==> src/rtl/bcd_alu_sequencer.sv <==
// bcd_alu_sequencer
//   Multi-cycle packed-BCD arithmetic controller. One shared digit-serial
//   BCD adder/subtractor handles one digit per clock, least significant digit
//   first. Multiply is repeated addition and divide is repeated subtraction.
//
// Ports
//   clk, rst        rising-edge clock, asynchronous active-high reset
//   start, op       request (sampled in IDLE only) and operation
//                   (00 add, 01 sub, 10 mul, 11 div)
//   a_bcd, b_bcd    packed-BCD operands, W = 4*DIGITS bits
//   busy            high from the start-accept edge until DONE is left
//   done            one-cycle pulse; result and flags are valid
//   result          packed-BCD magnitude
//   neg, ovf, err   negative subtract result, overflow, divide-by-zero or
//                   non-BCD operand
//
// Handshake: start is honoured only in IDLE. The accepting edge raises busy.
// done pulses for exactly one cycle while busy is still high. result and the
// flags then hold until the next start is accepted.
module bcd_alu_sequencer #(
    parameter int DIGITS = 4,
    localparam int W = 4 * DIGITS
) (
    input  logic         clk,
    input  logic         rst,
    input  logic         start,
    input  logic [1:0]   op,
    input  logic [W-1:0] a_bcd,
    input  logic [W-1:0] b_bcd,
    output logic         busy,
    output logic         done,
    output logic [W-1:0] result,
    output logic         neg,
    output logic         ovf,
    output logic         err
);
    localparam int IW = (DIGITS > 1) ? $clog2(DIGITS) : 1;
    localparam logic [1:0] OP_ADD = 2'b00;
    localparam logic [1:0] OP_SUB = 2'b01;
    localparam logic [1:0] OP_MUL = 2'b10;
    localparam logic [1:0] OP_DIV = 2'b11;

    typedef enum logic [2:0] {
        S_IDLE, S_LOAD, S_CHECK, S_RUN, S_DONE
    } state_t;

    state_t         state_q, state_d;
    logic [1:0]     op_q, op_d;
    logic [W-1:0]   a_q, a_d, b_q, b_d;
    // acc: running sum (add/sub/mul) or remainder (div).
    // cnt: remaining multiplier (mul) or quotient so far (div).
    logic [W-1:0]   acc_q, acc_d, cnt_q, cnt_d;
    logic           carry_q, carry_d;
    logic [IW-1:0]  idx_q, idx_d;
    logic [W-1:0]   result_q, result_d;
    logic           neg_q, neg_d, ovf_q, ovf_d, err_q, err_d;

    function automatic logic has_non_bcd(input logic [W-1:0] v);
        logic bad;
        bad = 1'b0;
        for (int i = 0; i < DIGITS; i++) begin
            if (v[i*4 +: 4] > 4'd9) bad = 1'b1;
        end
        return bad;
    endfunction

    function automatic logic [W-1:0] bcd_inc(input logic [W-1:0] v);
        logic [W-1:0] r;
        logic         c;
        r = v;
        c = 1'b1;
        for (int i = 0; i < DIGITS; i++) begin
            if (c) begin
                if (r[i*4 +: 4] == 4'd9) begin
                    r[i*4 +: 4] = 4'd0;
                end else begin
                    r[i*4 +: 4] = r[i*4 +: 4] + 4'd1;
                    c = 1'b0;
                end
            end
        end
        return r;
    endfunction

    function automatic logic [W-1:0] bcd_dec(input logic [W-1:0] v);
        logic [W-1:0] r;
        logic         b;
        r = v;
        b = 1'b1;
        for (int i = 0; i < DIGITS; i++) begin
            if (b) begin
                if (r[i*4 +: 4] == 4'd0) begin
                    r[i*4 +: 4] = 4'd9;
                end else begin
                    r[i*4 +: 4] = r[i*4 +: 4] - 4'd1;
                    b = 1'b0;
                end
            end
        end
        return r;
    endfunction

    // Shared digit unit. acc is shifted right one digit per RUN cycle, so its
    // current digit is always acc_q[3:0]; after DIGITS cycles the new value
    // sits back in place. Mul adds A, everything else works against B.
    logic [W-1:0] y_vec;
    logic [3:0]   x_dig, y_dig, out_dig;
    logic [4:0]   sum5, diff5;
    logic         is_sub, cout, last_dig;
    logic [W-1:0] acc_shift;

    always_comb begin
        y_vec    = (op_q == OP_MUL) ? a_q : b_q;
        x_dig    = acc_q[3:0];
        y_dig    = y_vec[int'(idx_q)*4 +: 4];
        is_sub   = (op_q == OP_SUB) || (op_q == OP_DIV);
        sum5     = {1'b0, x_dig} + {1'b0, y_dig} + {4'b0, carry_q};
        diff5    = {1'b0, x_dig} - {1'b0, y_dig} - {4'b0, carry_q};
        out_dig  = sum5[3:0];
        cout     = 1'b0;
        if (is_sub) begin
            out_dig = diff5[3:0];
            if (diff5[4]) begin
                out_dig = diff5[3:0] + 4'd10;
                cout    = 1'b1;
            end
        end else if (sum5 > 5'd9) begin
            out_dig = sum5[3:0] + 4'd6;
            cout    = 1'b1;
        end
        acc_shift = {out_dig, acc_q[W-1:4]};
        last_dig  = (idx_q == IW'(DIGITS - 1));
    end

    always_comb begin
        state_d  = state_q;
        op_d     = op_q;
        a_d      = a_q;
        b_d      = b_q;
        acc_d    = acc_q;
        cnt_d    = cnt_q;
        carry_d  = carry_q;
        idx_d    = idx_q;
        result_d = result_q;
        neg_d    = neg_q;
        ovf_d    = ovf_q;
        err_d    = err_q;
        case (state_q)
            S_IDLE: begin
                if (start) begin
                    a_d      = a_bcd;
                    b_d      = b_bcd;
                    op_d     = op;
                    result_d = '0;
                    neg_d    = 1'b0;
                    ovf_d    = 1'b0;
                    err_d    = 1'b0;
                    state_d  = S_LOAD;
                end
            end
            S_LOAD: begin
                idx_d   = '0;
                carry_d = 1'b0;
                if (has_non_bcd(a_q) || has_non_bcd(b_q) ||
                    (op_q == OP_DIV && b_q == '0)) begin
                    err_d    = 1'b0 | 1'b1;
                    result_d = '0;
                    state_d  = S_DONE;
                end else begin
                    case (op_q)
                        OP_ADD: begin
                            acc_d   = a_q;
                            state_d = S_RUN;
                        end
                        OP_SUB: begin
                            // Valid BCD compares like unsigned binary.
                            if (a_q < b_q) begin
                                acc_d = b_q;
                                a_d   = b_q;
                                b_d   = a_q;
                                neg_d = 1'b1;
                            end else begin
                                acc_d = a_q;
                            end
                            state_d = S_RUN;
                        end
                        OP_MUL: begin
                            acc_d   = '0;
                            cnt_d   = b_q;
                            state_d = S_CHECK;
                        end
                        default: begin
                            acc_d   = a_q;
                            cnt_d   = '0;
                            state_d = S_CHECK;
                        end
                    endcase
                end
            end
            S_RUN: begin
                acc_d   = acc_shift;
                carry_d = cout;
                idx_d   = idx_q + 1'b1;
                if (last_dig) begin
                    idx_d   = '0;
                    carry_d = 1'b0;
                    case (op_q)
                        OP_ADD, OP_SUB: begin
                            result_d = acc_shift;
                            ovf_d    = cout;
                            state_d  = S_DONE;
                        end
                        OP_MUL: begin
                            if (cout) begin
                                ovf_d    = 1'b1;
                                result_d = {DIGITS{4'h9}};
                                state_d  = S_DONE;
                            end else begin
                                cnt_d   = bcd_dec(cnt_q);
                                state_d = S_CHECK;
                            end
                        end
                        default: begin
                            cnt_d   = bcd_inc(cnt_q);
                            state_d = S_CHECK;
                        end
                    endcase
                end
            end
            S_CHECK: begin
                if (op_q == OP_MUL) begin
                    if (cnt_q == '0) begin
                        result_d = acc_q;
                        state_d  = S_DONE;
                    end else begin
                        state_d = S_RUN;
                    end
                end else begin
                    if (acc_q < b_q) begin
                        result_d = cnt_q;
                        state_d  = S_DONE;
                    end else begin
                        state_d = S_RUN;
                    end
                end
            end
            S_DONE: begin
                state_d = S_IDLE;
            end
            default: begin
                state_d = S_IDLE;
            end
        endcase
    end

    always_ff @(posedge clk or posedge rst) begin
        if (rst) begin
            state_q  <= S_IDLE;
            op_q     <= '0;
            a_q      <= '0;
            b_q      <= '0;
            acc_q    <= '0;
            cnt_q    <= '0;
            carry_q  <= 1'b0;
            idx_q    <= '0;
            result_q <= '0;
            neg_q    <= 1'b0;
            ovf_q    <= 1'b0;
            err_q    <= 1'b0;
        end else begin
            state_q  <= state_d;
            op_q     <= op_d;
            a_q      <= a_d;
            b_q      <= b_d;
            acc_q    <= acc_d;
            cnt_q    <= cnt_d;
            carry_q  <= carry_d;
            idx_q    <= idx_d;
            result_q <= result_d;
            neg_q    <= neg_d;
            ovf_q    <= ovf_d;
            err_q    <= err_d;
        end
    end

    assign busy   = (state_q != S_IDLE);
    assign done   = (state_q == S_DONE);
    assign result = result_q;
    assign neg    = neg_q;
    assign ovf    = ovf_q;
    assign err    = err_q;
endmodule

==> config.mk <==
export PLATFORM = ihp-sg13g2
export DESIGN_NAME = bcd_alu_sequencer
export DESIGN_NICKNAME = d
export VERILOG_FILES = /design/src/rtl/bcd_alu_sequencer.sv
export SDC_FILE = /design/constraint.sdc
export NUM_CORES = 1
export LEC_CHECK = 0
export BUFFER_PORTS_ARGS = -buffer_cell sg13g2_buf_4
export CORE_MARGIN = 24
export CORE_UTILIZATION = 47
export DETAILED_ROUTE_END_ITERATION = 12
export GPL_ROUTABILITY_DRIVEN = 0
export PLACE_DENSITY = 0.65
export SYNTH_ARGS = -nofsm -noshare
export SYNTH_HDL_FRONTEND = slang
export SYNTH_SLANG_ARGS = --single-unit
==> constraint.sdc <==
create_clock -name clk -period 3.57 [get_ports clk]
set_input_delay 0.714 -clock clk [delete_from_list [all_inputs] [get_ports clk]]
set_output_delay 0.714 -clock clk [all_outputs]
set_load 0.1 [all_outputs]
* Word level (Yosys, flattened, before mapping) *
Cells that the tools add are included.

operators by class
  add/subtract/negate cells = 15
  magnitude comparators = 11
  eq/ne operators = 31
  shift operators = 1
  multiplexer cells = 115
  reduce and logical (&&, ||, !) cells = 31

operator list
  operator                                          number
  2-to-1 mux 16 bit                                 20
  one-hot mux 16 bit (2 select lines)               8
  2-to-1 mux 4 bit                                  17
  one-hot mux 16 bit (4 select lines)               1
  2-to-1 mux 1 bit                                  53
  inequality test 3 bit, second input constant      11
  > comparator 4 bit, second input constant         8
  logical NOT 16 bit                                2
  less-than comparator 16 bit                       2
  AND reduction 8 bit                               4
  2-to-1 mux 3 bit                                  7
  adder 4 x 1 -> 4 bit, second input constant       4
  == test 4 bit, second input constant              4
  logical NOT 4 bit                                 4
  inequality test 2 bit, second input constant      8
  indexed part select 16 x 5 -> 4 bit               1
  subtractor 4 x 1 -> 4 bit, second input constant  4
  one-hot mux 3 bit (4 select lines)                1
  one-hot mux 1 bit (2 select lines)                5
  AND reduction 5 bit                               2
  == test 2 bit, second input constant              3
  == test 3 x 2 -> 1 bit, second input constant     2
  one-hot mux 3 bit (2 select lines)                1
  AND reduction 2 bit                               3
  25 further kinds                                  29

word-level totals
  flip-flop bits (word level) = 91
  input bits = 37
  logic and storage cells = 219

* Logic depth before layout (Yosys ltp) *
Gate-level depths: netlist of run 1.

  word-level depth = 27
  mapped depth = 17
  gate-level depth less buffers = 10

* Worst setup path before layout of run 1 *
Ideal clock, no wire load.

  path type = reg-to-reg
  start point = register op_q[0]
  end point = register cnt_q[13]
  library setup time = 122 ps
  arrival time = 2,042 ps
  required time = 3,448 ps
  slack = 1,406 ps
  stages on the path, launching flop included = 16
  path buffers = 5
  cells stage by stage = dfrbpq_1 buf_16 nand2b_2 buf_8 buf_16 mux2_1 mux4_1 buf_8 a21oi_2 buf_4 nor3_2 a221oi_1 a221oi_1 nor2_2 o21ai_1 mux2_1

on the way
  longest elaborated chain between the ends = 10

ends and longest elaborated chain
  element                              RTL line       RTL
  start: declaration                   48             logic [1:0] op_q, op_d;
  start signal: assignment             272            op_q <= op_d;
  == test 2 bit                        113, 170, 207
  2-to-1 mux 16 bit                    113            y_vec = (op_q == OP_MUL) ? a_q : b_q;
  indexed part select 16 x 5 -> 4 bit  115            y_dig = y_vec[int'(idx_q)*4 +: 4];
  adder 4 x 4 -> 5 bit                 117            sum5 = {1'b0, x_dig} + {1'b0, y_dig} + {4'b0, carry_q};
  adder 5 x 1 -> 5 bit                 117
  > comparator 5 x 4 -> 1 bit          127            end else if (sum5 > 5'd9) begin
  2-to-1 mux 1 bit                     127
  2-to-1 mux 1 bit                     121            if (is_sub) begin
  inequality test 3 bit (no line)      -
  AND reduction 8 bit (no line)        -
  end signal: assignment               276            cnt_q <= cnt_d;
  end: declaration                     52             logic [W-1:0] acc_q, acc_d, cnt_q, cnt_d;

Parallel ways exist; a longest one is shown, timed or not. The select of a mux whose other input is x is not followed.
A chain may end at the register's enable or synchronous reset.

* Worst setup path after layout of run 1 *
  start point = register op_q[0]
  end point = register result_q[14] (netlist: result[14])

on the way
  longest elaborated chain between the ends = 11

ends and longest elaborated chain
  element                                                                   RTL line       RTL
  == test 2 bit                                                             113, 207, 231
  2-to-1 mux 16 bit                                                         113
  indexed part select 16 x 5 -> 4 bit                                       115
  adder 4 x 4 -> 5 bit / subtractor 4 x 4 -> 5 bit (equally long branches)  117, 118
  adder 5 x 1 -> 5 bit / subtractor 5 x 1 -> 5 bit (equally long branches)  117, 118
  adder 4 x 3 -> 4 bit (tied with other cells)                              128            out_dig = sum5[3:0] + 4'd6;
  2-to-1 mux 4 bit, on equally long branches                                127, 123
  2-to-1 mux 4 bit                                                          121
  one-hot mux 16 bit (2 select lines)                                       207            case (op_q)
  2-to-1 mux 16 bit                                                         204            if (last_dig) begin
  one-hot mux 16 bit (4 select lines)                                       148            case (state_q)
  end signal: assignment                                                    279            result_q <= result_d;
  end: declaration                                                          55             logic [W-1:0] result_q, result_d;

Parallel ways exist; a longest one is shown, timed or not. The select of a mux whose other input is x is not followed.

==> impl_metrics.csv, run 1 <==
group,metric,value,unit
pwr,peakVddDrop,0.01387,V
detailed_routing,wl_per_cell,32.96,um
detailed_routing,route.detailed.vias_per_inst,7.199,
clock_tree,cts.sinks,91,
synthesis,yosysWarnings,1,
detailed_routing,post-route-drc-count,0,
place,cell_area_reported_after_detailed_placement,15110,um2
timing,final.setup.tns,0,ns
synthesis,yosys-top-cells-area,"sg13g2_dfrbpq_1 30%, sg13g2_o21ai_1 11%, sg13g2_nand2_1 6.2%",
clock_tree,worstSkewPairLatency,0.30,ns
pwr,power_density,441.1,nW/um2
clock_tree,clockBufferDepth,2,
pwr,internal_power,0.003856,W
pwr,power_leakage,990.7,nW
critical_path,worst_r2r_endpoint,"result[14]",
clock_tree,post_cts.repair.setup_buffers,0,
place,numPortBuffers,57,
final_layout,antenna_cells_inserted,0,
global_routing,number_of_global_route_vias_before_repair,8553,
synthesis,ys_ff_latch,91,
timing,final.period_utilization,0.8077,
global_routing,grt_overflow_total,0,
synthesis,synth_most_common_cell,"sg13g2_o21ai_1",
floorplanning,die_y,224.6,um
pwr,pwr_total,0.007007,W
clock_tree,tritoncts_clock_tree,"built",
clock_tree,holdBufCountCts,0,
critical_path,startpoint_type,"register",
clock_tree,cts_inserted_buffers,17,
synthesis,syn-num-nets,1182,
run_status,violations_in_the_final_reports,"max-fanout violations",
synthesis,synth_area_leader_cell,"sg13g2_dfrbpq_1",
detailed_routing,drt_iter0_drc,725,
clock_tree,cts_resized,0,
critical_path,worst_setup_path_end_kind,"register",
critical_path,regToRegSetupSlack,0.69,ns
critical_path,crit_arrival,3.06,ns
critical_path,cp.required,3.74,ns
clock_tree,cts.root.buffer_cell,"sg13g2_buf_8",
timing,drv_fanout,1,
final_layout,nets,1239,
floorplanning,initial_core_util,0.4784,
global_routing,grt_start_max_net_pins,17,
place,place.detailed.hpwl,31430,um
synthesis,synthesis.instances,1145,
clock_tree,cts.reportedPaths.clkPinSlew,0.03,ns
critical_path,cp_cell_sequence,"nand2b_2 -> buf_1 -> mux2_1 -> mux4_1 -> buf_1 -> buf_1 -> nand2_1 -> nand4_1 -> a221oi_1 -> buf_1 -> nor2b_1 -> a221oi_1 -> nand4_1 -> o21ai_1",
timing,maximum_operating_frequency,346.8,MHz
pwr,combinationalPowerShare,0.532,
critical_path,r2r.worst_path.cells,14,
timing,finalSetupViolations,0,
synthesis,synth-seq-area-share,0.3043,
clock_tree,htreeDepth,4,
pwr,clock_power_share,0.145,
floorplanning,rows,46,
synthesis,post_synth_instance_area,14650,um2
synthesis,synth_top_flop_cell,"sg13g2_dfrbpq_1",
detailed_routing,ant_nets,0,
hold_path,timing.hold.worst.start,"result[1]",
detailed_routing,detailed_route_wire_length,39720,um
timing,final.min_clock_period,2.884,ns
floorplanning,core_area,30630,um2
critical_path,worstSetupPathType,"register to register",
job,drv_cap,0,
timing,final-max-slew-violation-count,0,
pwr,power_switching_share,0.4496,
detailed_routing,detailed_routing_iteration_count_for_the_pre_antenna_repair_pass,5,
final_layout,n_fill_cell,1870,
global_routing,grt_first_pass_wirelength,60290,um
floorplanning,die-width,224.6,um
pwr,power.sequential.fraction,0.323,
synthesis,yosys.area.top_type_share,0.3043,
timing,setup_repair_after_global_routing_missed_its_margin,"false",
floorplanning,area_of_the_die,50430,um2
critical_path,critical_path.max_stage_delay,0.50,ns
pwr,power.net_switching,0.003150,W
critical_path,critPathSlowestCell,"sg13g2_a221oi_1",
critical_path,r2r_start,"op_q[0]",
timing,hold_viol,0,
run_status,run_status,"finished with violations",
synthesis,syn_avg_cell_area,12.80,um2
timing,final_clock_skew,0.003832,ns
floorplanning,tap_cells,0,
critical_path,cp_max_fo,8,
global_routing,grt_use_total,0.1033,
synthesis,yosys-top-cells-count,"179 x sg13g2_o21ai_1, 125 x sg13g2_nand2_1, 114 x sg13g2_buf_1",
final_layout,postLayoutCoreUtil,0.5187,
synthesis,yosysUniqueCellTypes,36,
global_routing,grt_antenna_before_repair,0,
detailed_routing,dr_total_vias,8675,
final_layout,syn_to_final_growth,8.420,%
hold_path,worst_hold_path_stage_count,2,
critical_path,most_frequent_cp_cell,"sg13g2_buf_1",
timing,worst_slew_margin_rel,0.7855,
floorplanning,design.portCount,58,
final_layout,fin_area,15890,um2
hold_path,hold_path_class,"register to register",
final_layout,drive_gt1_frac,0.07054,
hold_path,hold-path-endpoint,"result[1]",
timing,worst_slew_pin_slew,0.5379,ns
## metrics by stage
step                instances  hold slack (ns)  setup slack, ns
finish                   1205           0.2855           0.6864
global route             1205           0.2989           0.4419
CTS                      1205           0.2880           0.7410
detailed placement       1183           0.2798           0.7358
global placement         1183           0.2760           0.8754
floorplan                1145           0.3005            1.077
## sequential cells by signal (all words and copies together), names as in the netlist
register	count
idx_q	2
neg	1
err	1
carry_q	1
cnt_q	16
state_q	3
op_q	2
result	16
ovf	1
acc_q	16
a_q	16
b_q	16
## worst max-delay path by stage
stage / end / start / slack (ns)
6_report: result[14] / op_q[0] / 0.69
2_1_floorplan: a_q[0] / rst / 1.08
4_1_cts: result[14] / op_q[0] / 0.74
3_5_place_dp: result[14] / op_q[0] / 0.74
5_1_grt: result[13] / op_q[0] / 0.44
3_3_place_gp: result[14] / op_q[0] / 0.88
## layout make-up
type | count | area, um2 | share of cell area
multi-input cells | 850 | 8588 | 0.5405
flip-flops and latches | 91 | 4458 | 0.2806
clock buffers | 17 | 749.3 | 0.04717
clock inverters | 5 | 27.22 | 0.001713
repair buffers | 183 | 1744 | 0.1098
inverters | 59 | 321.1 | 0.02021
## cells by family after synthesis
group / synth area share
AND/OR/NAND/NOR: 0.2304
AO/OA/AOI/OAI: 0.2565
XOR/XNOR: 0.02279
buffers and inverters: 0.1097
multiplexers: 0.07629
flip-flops: 0.3043
## power by group through the flow
stage	clock, W	combinational, W	sequential [W]
5_1_grt	0.00107	0.00406	0.00230
3_3_place_gp	0	0.00360	0.00226
6_report	0.00102	0.00373	0.00226
4_1_cts	0.00102	0.00365	0.00225
2_1_floorplan	0	0.00298	0.00206
3_5_place_dp	0	0.00363	0.00226
## worst max-delay path, delay by kind of cell, from the launching register on
family,cells,cell delay [ns]
compound gates,3,0.74
buf+inv,4,0.68
flops,1,0.23
mux,2,0.50
simple gates,5,0.61
## cells in the final DEF (no fill, tap or decap), types with 18 or more instances in the layout
| cell | n |
|---|---|
| sg13g2_xnor2_1 | 18 |
| sg13g2_nor4_1 | 18 |
| sg13g2_o21ai_1 | 179 |
| sg13g2_a22oi_1 | 80 |
| sg13g2_nand2_1 | 125 |
| sg13g2_dfrbpq_1 | 91 |
| sg13g2_nand3_1 | 35 |
| sg13g2_a221oi_1 | 33 |
| sg13g2_nor2_1 | 101 |
| sg13g2_buf_4 | 57 |
| sg13g2_mux2_1 | 49 |
| sg13g2_inv_1 | 64 |
| sg13g2_nor3_1 | 24 |
| sg13g2_a21oi_1 | 68 |
| sg13g2_buf_1 | 125 |
## per-layer routing
layer | wire [um] | track usage
Metal3 | 18640 | 0.1712
Metal2 | 17810 | 0.2400
Metal4 | 3205 | 0.009916
Metal5 | 63 | 0
No activity file was read; power rests on OpenSTA's default activity.
==> run 2: changes to the inputs <==
- PLACE_DENSITY: 0.65 -> 0.67
- clock period: 3.57 -> 2.6 ns (I/O delays scaled with it)
==> impl_metrics.csv, run 2 (synthesized netlist as in run 1, its figures left out) <==
group,metric,value,unit
detailed_routing,post-route-drc-count,0,
global_routing,grt_first_pass_wirelength,58880,um
final_layout,fin_area,16100,um2
floorplanning,die-width,224.6,um
clock_tree,cts.root.buffer_cell,"sg13g2_buf_8",
place,place.detailed.instances,1204,
clock_tree,worstSkewPairLatency,0.31,ns
critical_path,cp_max_fo,8,
hold_path,hold_path_class,"register to register",
timing,final_clock_skew,0.01242,ns
detailed_routing,route.layer.metal2.wl,17080,um
detailed_routing,detailed_routing_iteration_count_for_the_pre_antenna_repair_pass,5,
detailed_routing,highest_metal_layer_used_by_the_detailed_router,"Metal5",
critical_path,cp_cell_sequence,"nand2b_2 -> mux2_1 -> mux4_1 -> o21ai_1 -> nand2_1 -> a221oi_1 -> buf_1 -> mux2_1 -> and4_1 -> a221oi_1 -> a21oi_1",
critical_path,critical_path.max_stage_delay,0.32,ns
global_routing,grt_antenna_before_repair,0,
hold_path,timing.hold.worst.start,"result[0]",
run_status,run_status,"finished with violations",
detailed_routing,drt_iter0_drc,745,
critical_path,dominant_delay_contributor_by_cell_family_on_the_critical_path,"multiplexers",
critical_path,critPathBufInv,1,
global_routing,grt_start_max_net_pins,17,
global_routing,grt_overflow_total,0,
floorplanning,design.portCount,58,
global_routing,grt_use_total,0.1003,
timing,final-max-slew-violation-count,0,
hold_path,hold-path-endpoint,"result[0]",
clock_tree,cts_inserted_buffers,17,
timing,finalSetupViolations,0,
clock_tree,cts.reportedPaths.clkPinSlew,0.03,ns
floorplanning,die_y,224.6,um
final_layout,nets,1261,
detailed_routing,metal4_wirelength,3056,um
pwr,peakVddDrop,0.01182,V
final_layout,layout.cells.most_common_list,"179 x sg13g2_o21ai_1, 143 x sg13g2_buf_1, 124 x sg13g2_nand2_1",
detailed_routing,wl_per_cell,31.67,um
final_layout,syn_to_final_growth,9.844,%
hold_path,worst_hold_path_stage_count,2,
floorplanning,area_of_the_die,50430,um2
critical_path,cp.required,2.78,ns
timing,worst_slew_pin_slew,0.3622,ns
detailed_routing,dr_total_vias,8870,
critical_path,worst_r2r_endpoint,"acc_q[14]",
pwr,power_density,599.1,nW/um2
floorplanning,tap_cells,0,
timing,setup_repair_after_global_routing_missed_its_margin,"true",
clock_tree,clockBufferDepth,2,
critical_path,regToRegSetupSlack,0.10,ns
timing,final.period_utilization,0.9610,
place,cell_area_reported_after_detailed_placement,15300,um2
detailed_routing,wl_metal3,18610,um
clock_tree,tritoncts_clock_tree,"built",
final_layout,drive_gt1_frac,0.07498,
timing,final.min_clock_period,2.499,ns
clock_tree,htreeDepth,4,
timing,drv_fanout,1,
timing,worst_hold_slack,0.2848,ns
detailed_routing,route.detailed.vias_per_inst,7.229,
pwr,power_leakage,982.6,nW
detailed_routing,ant_nets,0,
critical_path,r2r.worst_path.cells,11,
critical_path,startpoint_type,"register",
critical_path,crit_arrival,2.68,ns
global_routing,number_of_global_route_vias_before_repair,8479,
floorplanning,core_area,30630,um2
timing,hold_viol,0,
final_layout,mostFrequentLayoutCell,"sg13g2_o21ai_1",
critical_path,r2r_start,"op_q[0]",
final_layout,antenna_cells_inserted,0,
floorplanning,initial_core_util,0.4784,
place,numPortBuffers,57,
job,drv_cap,0,
clock_tree,cts.sinks,91,
timing,maximum_operating_frequency,400.2,MHz
critical_path,worst_setup_path_end_kind,"register",
critical_path,critPathSlowestCell,"sg13g2_mux4_1",
final_layout,layout.cells.non_filler,1227,
run_status,violations_in_the_final_reports,"max-fanout violations",
floorplanning,rows,46,
place,place.detailed.hpwl,31070,um
timing,worst_slew_margin_rel,0.8556,
detailed_routing,detailed_route_wire_length,38850,um
critical_path,worstSetupPathType,"register to register",
final_layout,postLayoutCoreUtil,0.5255,
run 2: cell count changes in the layout (fill, tap and decap cells not counted), sizes merged:
| cell | before | now |
|---|---|---|
| buf | 200 | 222 |
run 2: per-stage QoR:
step           total power [W]  setup TNS (ns)  worst slack (ns)
2_1_floorplan         0.006922               0            0.3006
6_report              0.009643               0            0.1013
4_1_cts               0.009520               0            0.1302
5_1_grt                0.01021        -0.01217          -0.01217
3_3_place_gp          0.008074               0            0.1916
3_5_place_dp          0.008113               0            0.1307
run 2: power breakdown:
group / internal, W / switching, W / total (W)
logic: 0.00184 / 0.00328 / 0.00512
clock network: 0.000927 / 0.000458 / 0.00139
registers: 0.00259 / 0.000548 / 0.00314
total: 0.00536 / 0.00428 / 0.00964
run 2: worst reg2reg max path: cells and delay by family, from the launching register on:
kind            cells  stage delay, ns
compound gates      4            0.68
buf+inv             1            0.21
flops               1            0.23
mux                 3            0.71
simple gates        3            0.55
run 2: how the worst max path moves through the flow:
stage	end	start	slack [ns]	cells after the start
4_1_cts	acc_q[15]	op_q[0]	0.13	12
3_3_place_gp	result[15]	op_q[0]	0.19	12
6_report	acc_q[14]	op_q[0]	0.10	11
3_5_place_dp	acc_q[15]	op_q[0]	0.13	12
5_1_grt	result[14]	op_q[0]	-0.01	11
2_1_floorplan	a_q[0]	rst	0.30	1
run 2: cell type report:
cell class,count,area [um2]
Inverter,59,321.1
Sequential cell,91,4458
Clock inverter,5,27.22
Multi-Input combinational cell,850,8600
Clock buffer,17,749.3
Timing Repair Buffer,205,1940
Fill cell,1853,14540
run 2: per-layer routing:
layer,vias up,GRT usage
Metal1,4271,-
Metal2,4146,0.2307
Metal3,439,0.1693
Metal4,14,0.007932
Metal5,-,0.0002046
run 2: what timing repair did:
| action | CTS | global route |
|---|---|---|
| setup buffers | 0 | 1 |
| endpoints found under the hold margin | 0 | 0 |
| gates resized for setup | 0 | 4 |
| setup endpoints to repair | 0 | 16 |
| hold buffers | 0 | 0 |
==> run 3: changes to the inputs <==
- ABC_AREA: not set -> 1
- PLACE_DENSITY: 0.67 -> 0.68
==> impl_metrics.csv, run 3 <==
group,metric,value,unit
detailed_routing,detailed_routing_iteration_count_for_the_pre_antenna_repair_pass,5,
clock_tree,cts.reportedPaths.clkPinSlew,0.03,ns
synthesis,synth_area_leader_cell,"sg13g2_dfrbpq_1",
detailed_routing,ant_nets,0,
detailed_routing,drt_iter0_drc,457,
critical_path,startpoint_type,"register",
detailed_routing,detailed_route_wire_length,30780,um
synthesis,syn_avg_cell_area,12.34,um2
synthesis,post_synth_instance_area,11990,um2
final_layout,drive_gt1_frac,0.09954,
timing,worst_slew_margin_rel,0.8282,
final_layout,postLayoutCoreUtil,0.5587,
clock_tree,clockBufferDepth,2,
floorplanning,area_of_the_die,43160,um2
final_layout,layout.cells.non_filler,1095,
timing,final_clock_skew,0.007812,ns
timing,final.min_clock_period,2.426,ns
final_layout,antenna_cells_inserted,0,
hold_path,hold_path_class,"register to register",
floorplanning,tap_cells,0,
critical_path,worst_setup_path_end_kind,"register",
critical_path,cp.required,2.78,ns
final_layout,nets,1129,
floorplanning,die_y,207.7,um
place,place.detailed.hpwl,25220,um
detailed_routing,route.detailed.vias_per_inst,6.486,
clock_tree,cts_inserted_buffers,17,
detailed_routing,post-route-drc-count,0,
synthesis,synth-seq-area-share,0.3718,
timing,final-max-slew-violation-count,0,
timing,final.period_utilization,0.9331,
floorplanning,core_area,24700,um2
global_routing,grt_overflow_total,0,
pwr,peakVddDrop,0.02337,V
clock_tree,worstSkewPairLatency,0.31,ns
timing,final.setup.tns,0,ns
global_routing,grt_start_max_net_pins,17,
final_layout,mostFrequentLayoutCell,"sg13g2_nand2_1",
synthesis,yosys-top-cells-count,"222 x sg13g2_nand2_1, 154 x sg13g2_o21ai_1, 94 x sg13g2_nor2_1",
clock_tree,cts.root.buffer_cell,"sg13g2_buf_8",
clock_tree,cts.sinks,91,
detailed_routing,dr_total_vias,7102,
place,place.detailed.instances,1070,
pwr,power_density,690.3,nW/um2
synthesis,yosysUniqueCellTypes,32,
synthesis,yosysWarnings,1,
floorplanning,design.portCount,58,
global_routing,grt_first_pass_wirelength,47400,um
detailed_routing,wl_per_cell,28.11,um
global_routing,number_of_global_route_vias_before_repair,7073,
job,drv_cap,0,
final_layout,syn_to_final_growth,15.05,%
final_layout,layout.cells.most_common_list,"222 x sg13g2_nand2_1, 154 x sg13g2_o21ai_1, 95 x sg13g2_inv_1",
floorplanning,initial_core_util,0.4856,
clock_tree,tritoncts_clock_tree,"built",
place,numPortBuffers,57,
synthesis,yosys.area.top_type_share,0.3718,
synthesis,synth_top_flop_cell,"sg13g2_dfrbpq_1",
timing,finalSetupViolations,0,
synthesis,syn-num-nets,1009,
global_routing,grt_antenna_before_repair,0,
timing,worst_slew_pin_slew,0.4308,ns
synthesis,synth_most_common_cell,"sg13g2_nand2_1",
timing,setup_repair_after_global_routing_missed_its_margin,"false",
clock_tree,htreeDepth,4,
timing,drv_fanout,1,
timing,hold_viol,0,
critical_path,crit_arrival,2.60,ns
clock_tree,holdBufCountCts,0,
floorplanning,die-width,207.7,um
critical_path,worstSetupPathType,"register to register",
run_status,violations_in_the_final_reports,"max-fanout violations",
run_status,run_status,"finished with violations",
synthesis,synthesis.instances,972,
floorplanning,rows,41,
timing,maximum_operating_frequency,412.2,MHz
global_routing,grt_use_total,0.09745,
pwr,power_leakage,746.6,nW
synthesis,ys_ff_latch,91,
critical_path,cp_max_fo,8,
synthesis,yosys-top-cells-area,"sg13g2_dfrbpq_1 37%, sg13g2_nand2_1 13%, sg13g2_o21ai_1 12%",
-- run 3: cell count changes in the layout (fill, tap and decap cells not counted), sizes merged, moves of 19 or more --
| cell | delta |
|---|---|
| nand2 | +111 |
| buf | -50 |
| mux2 | -49 |
| inv | +39 |
| a22oi | -28 |
| o21ai | -25 |
| a221oi | -24 |
| nor3 | -19 |
-- run 3: cells by family (layout without fill, tap and decap cells) --
group                     after synthesis  after routing  synth area share
DFF                                    91             91            0.3718
xor gates and xnor gates               21             21           0.02542
AOI/OAI and AO/OA                     302            302            0.2453
buffers and inverters                 152            275           0.09200
and+or+nand+nor                       406            406            0.2656
-- run 3: repair_timing --
action	in CTS	in global routing
resized for setup	0	4
setup buffers	0	3
endpoints found under the setup margin	0	21
-- run 3: final timing paths --
check | end | depth (start not counted) | slack (ns) | start
setup / recovery | cnt_q[8] | 17 | 0.17 | b_q[2]
hold / removal | result[1] | 2 | 0.29 | result[1]
setup reg to reg | cnt_q[8] | 17 | 0.17 | b_q[2]
hold reg to reg | result[1] | 2 | 0.29 | result[1]
max in group asynchronous | result[4] | 5 | 1.37 | rst
min in group asynchronous | b_q[14] | 2 | 0.57 | rst
-- run 3: power by group --
| part | total [W] | switching (W) | internal, W |
|---|---|---|---|
| clock network | 0.00137 | 0.000446 | 0.000927 |
| registers | 0.00324 | 0.000458 | 0.00278 |
| logic | 0.00491 | 0.00335 | 0.00157 |
-- run 3: cell type report --
class | instances | area, um2
multi-input combinational | 729 | 6432
sequential | 91 | 4462
clock inverter | 5 | 27.22
clock buffer | 17 | 749.3
timing repair buffer | 155 | 1566
fill | 1467 | 10900
inverter | 98 | 562.5
-- run 3: per-layer routing --
layer,GRT usage,wire [um],vias up
Metal1,-,-,3562
Metal2,0.2209,13980,3268
Metal5,0,51,-
Metal3,0.1708,15010,266
Metal4,0.003297,1740,6
-- run 3: worst max-delay path: stages (launching register included) --
cell and delay (ns):
sg13g2_dfrbpq_1 0.23, sg13g2_inv_1 0.16, sg13g2_nand2_1 0.13, sg13g2_nand2_1 0.06, sg13g2_nand3_1 0.09, sg13g2_nor4_1 0.36, sg13g2_o21ai_1 0.15, sg13g2_nand2_1 0.10
sg13g2_inv_1 0.10, sg13g2_nor2_1 0.11, sg13g2_inv_1 0.08, sg13g2_nor3_1 0.15, sg13g2_nand3_1 0.12, sg13g2_buf_4 0.10, sg13g2_nor2b_2 0.10, sg13g2_buf_2 0.15
sg13g2_nor2_1 0.05, sg13g2_a21oi_1 0.07
-- run 3: stage by stage --
step | hold slack [ns] | power, W | setup WS [ns] | cell area (um2)
2_1_floorplan | 0.2863 | 0.006703 | 0.3006 | 11990
3_3_place_gp | 0.2803 | 0.007966 | 0.2017 | 12970
3_5_place_dp | 0.2837 | 0.008002 | 0.1221 | 12970
4_1_cts | 0.2930 | 0.009402 | 0.08521 | 13750
5_1_grt | 0.3102 | 0.01017 | 0.008163 | 13800
6_report | 0.2869 | 0.009526 | 0.1738 | 13800
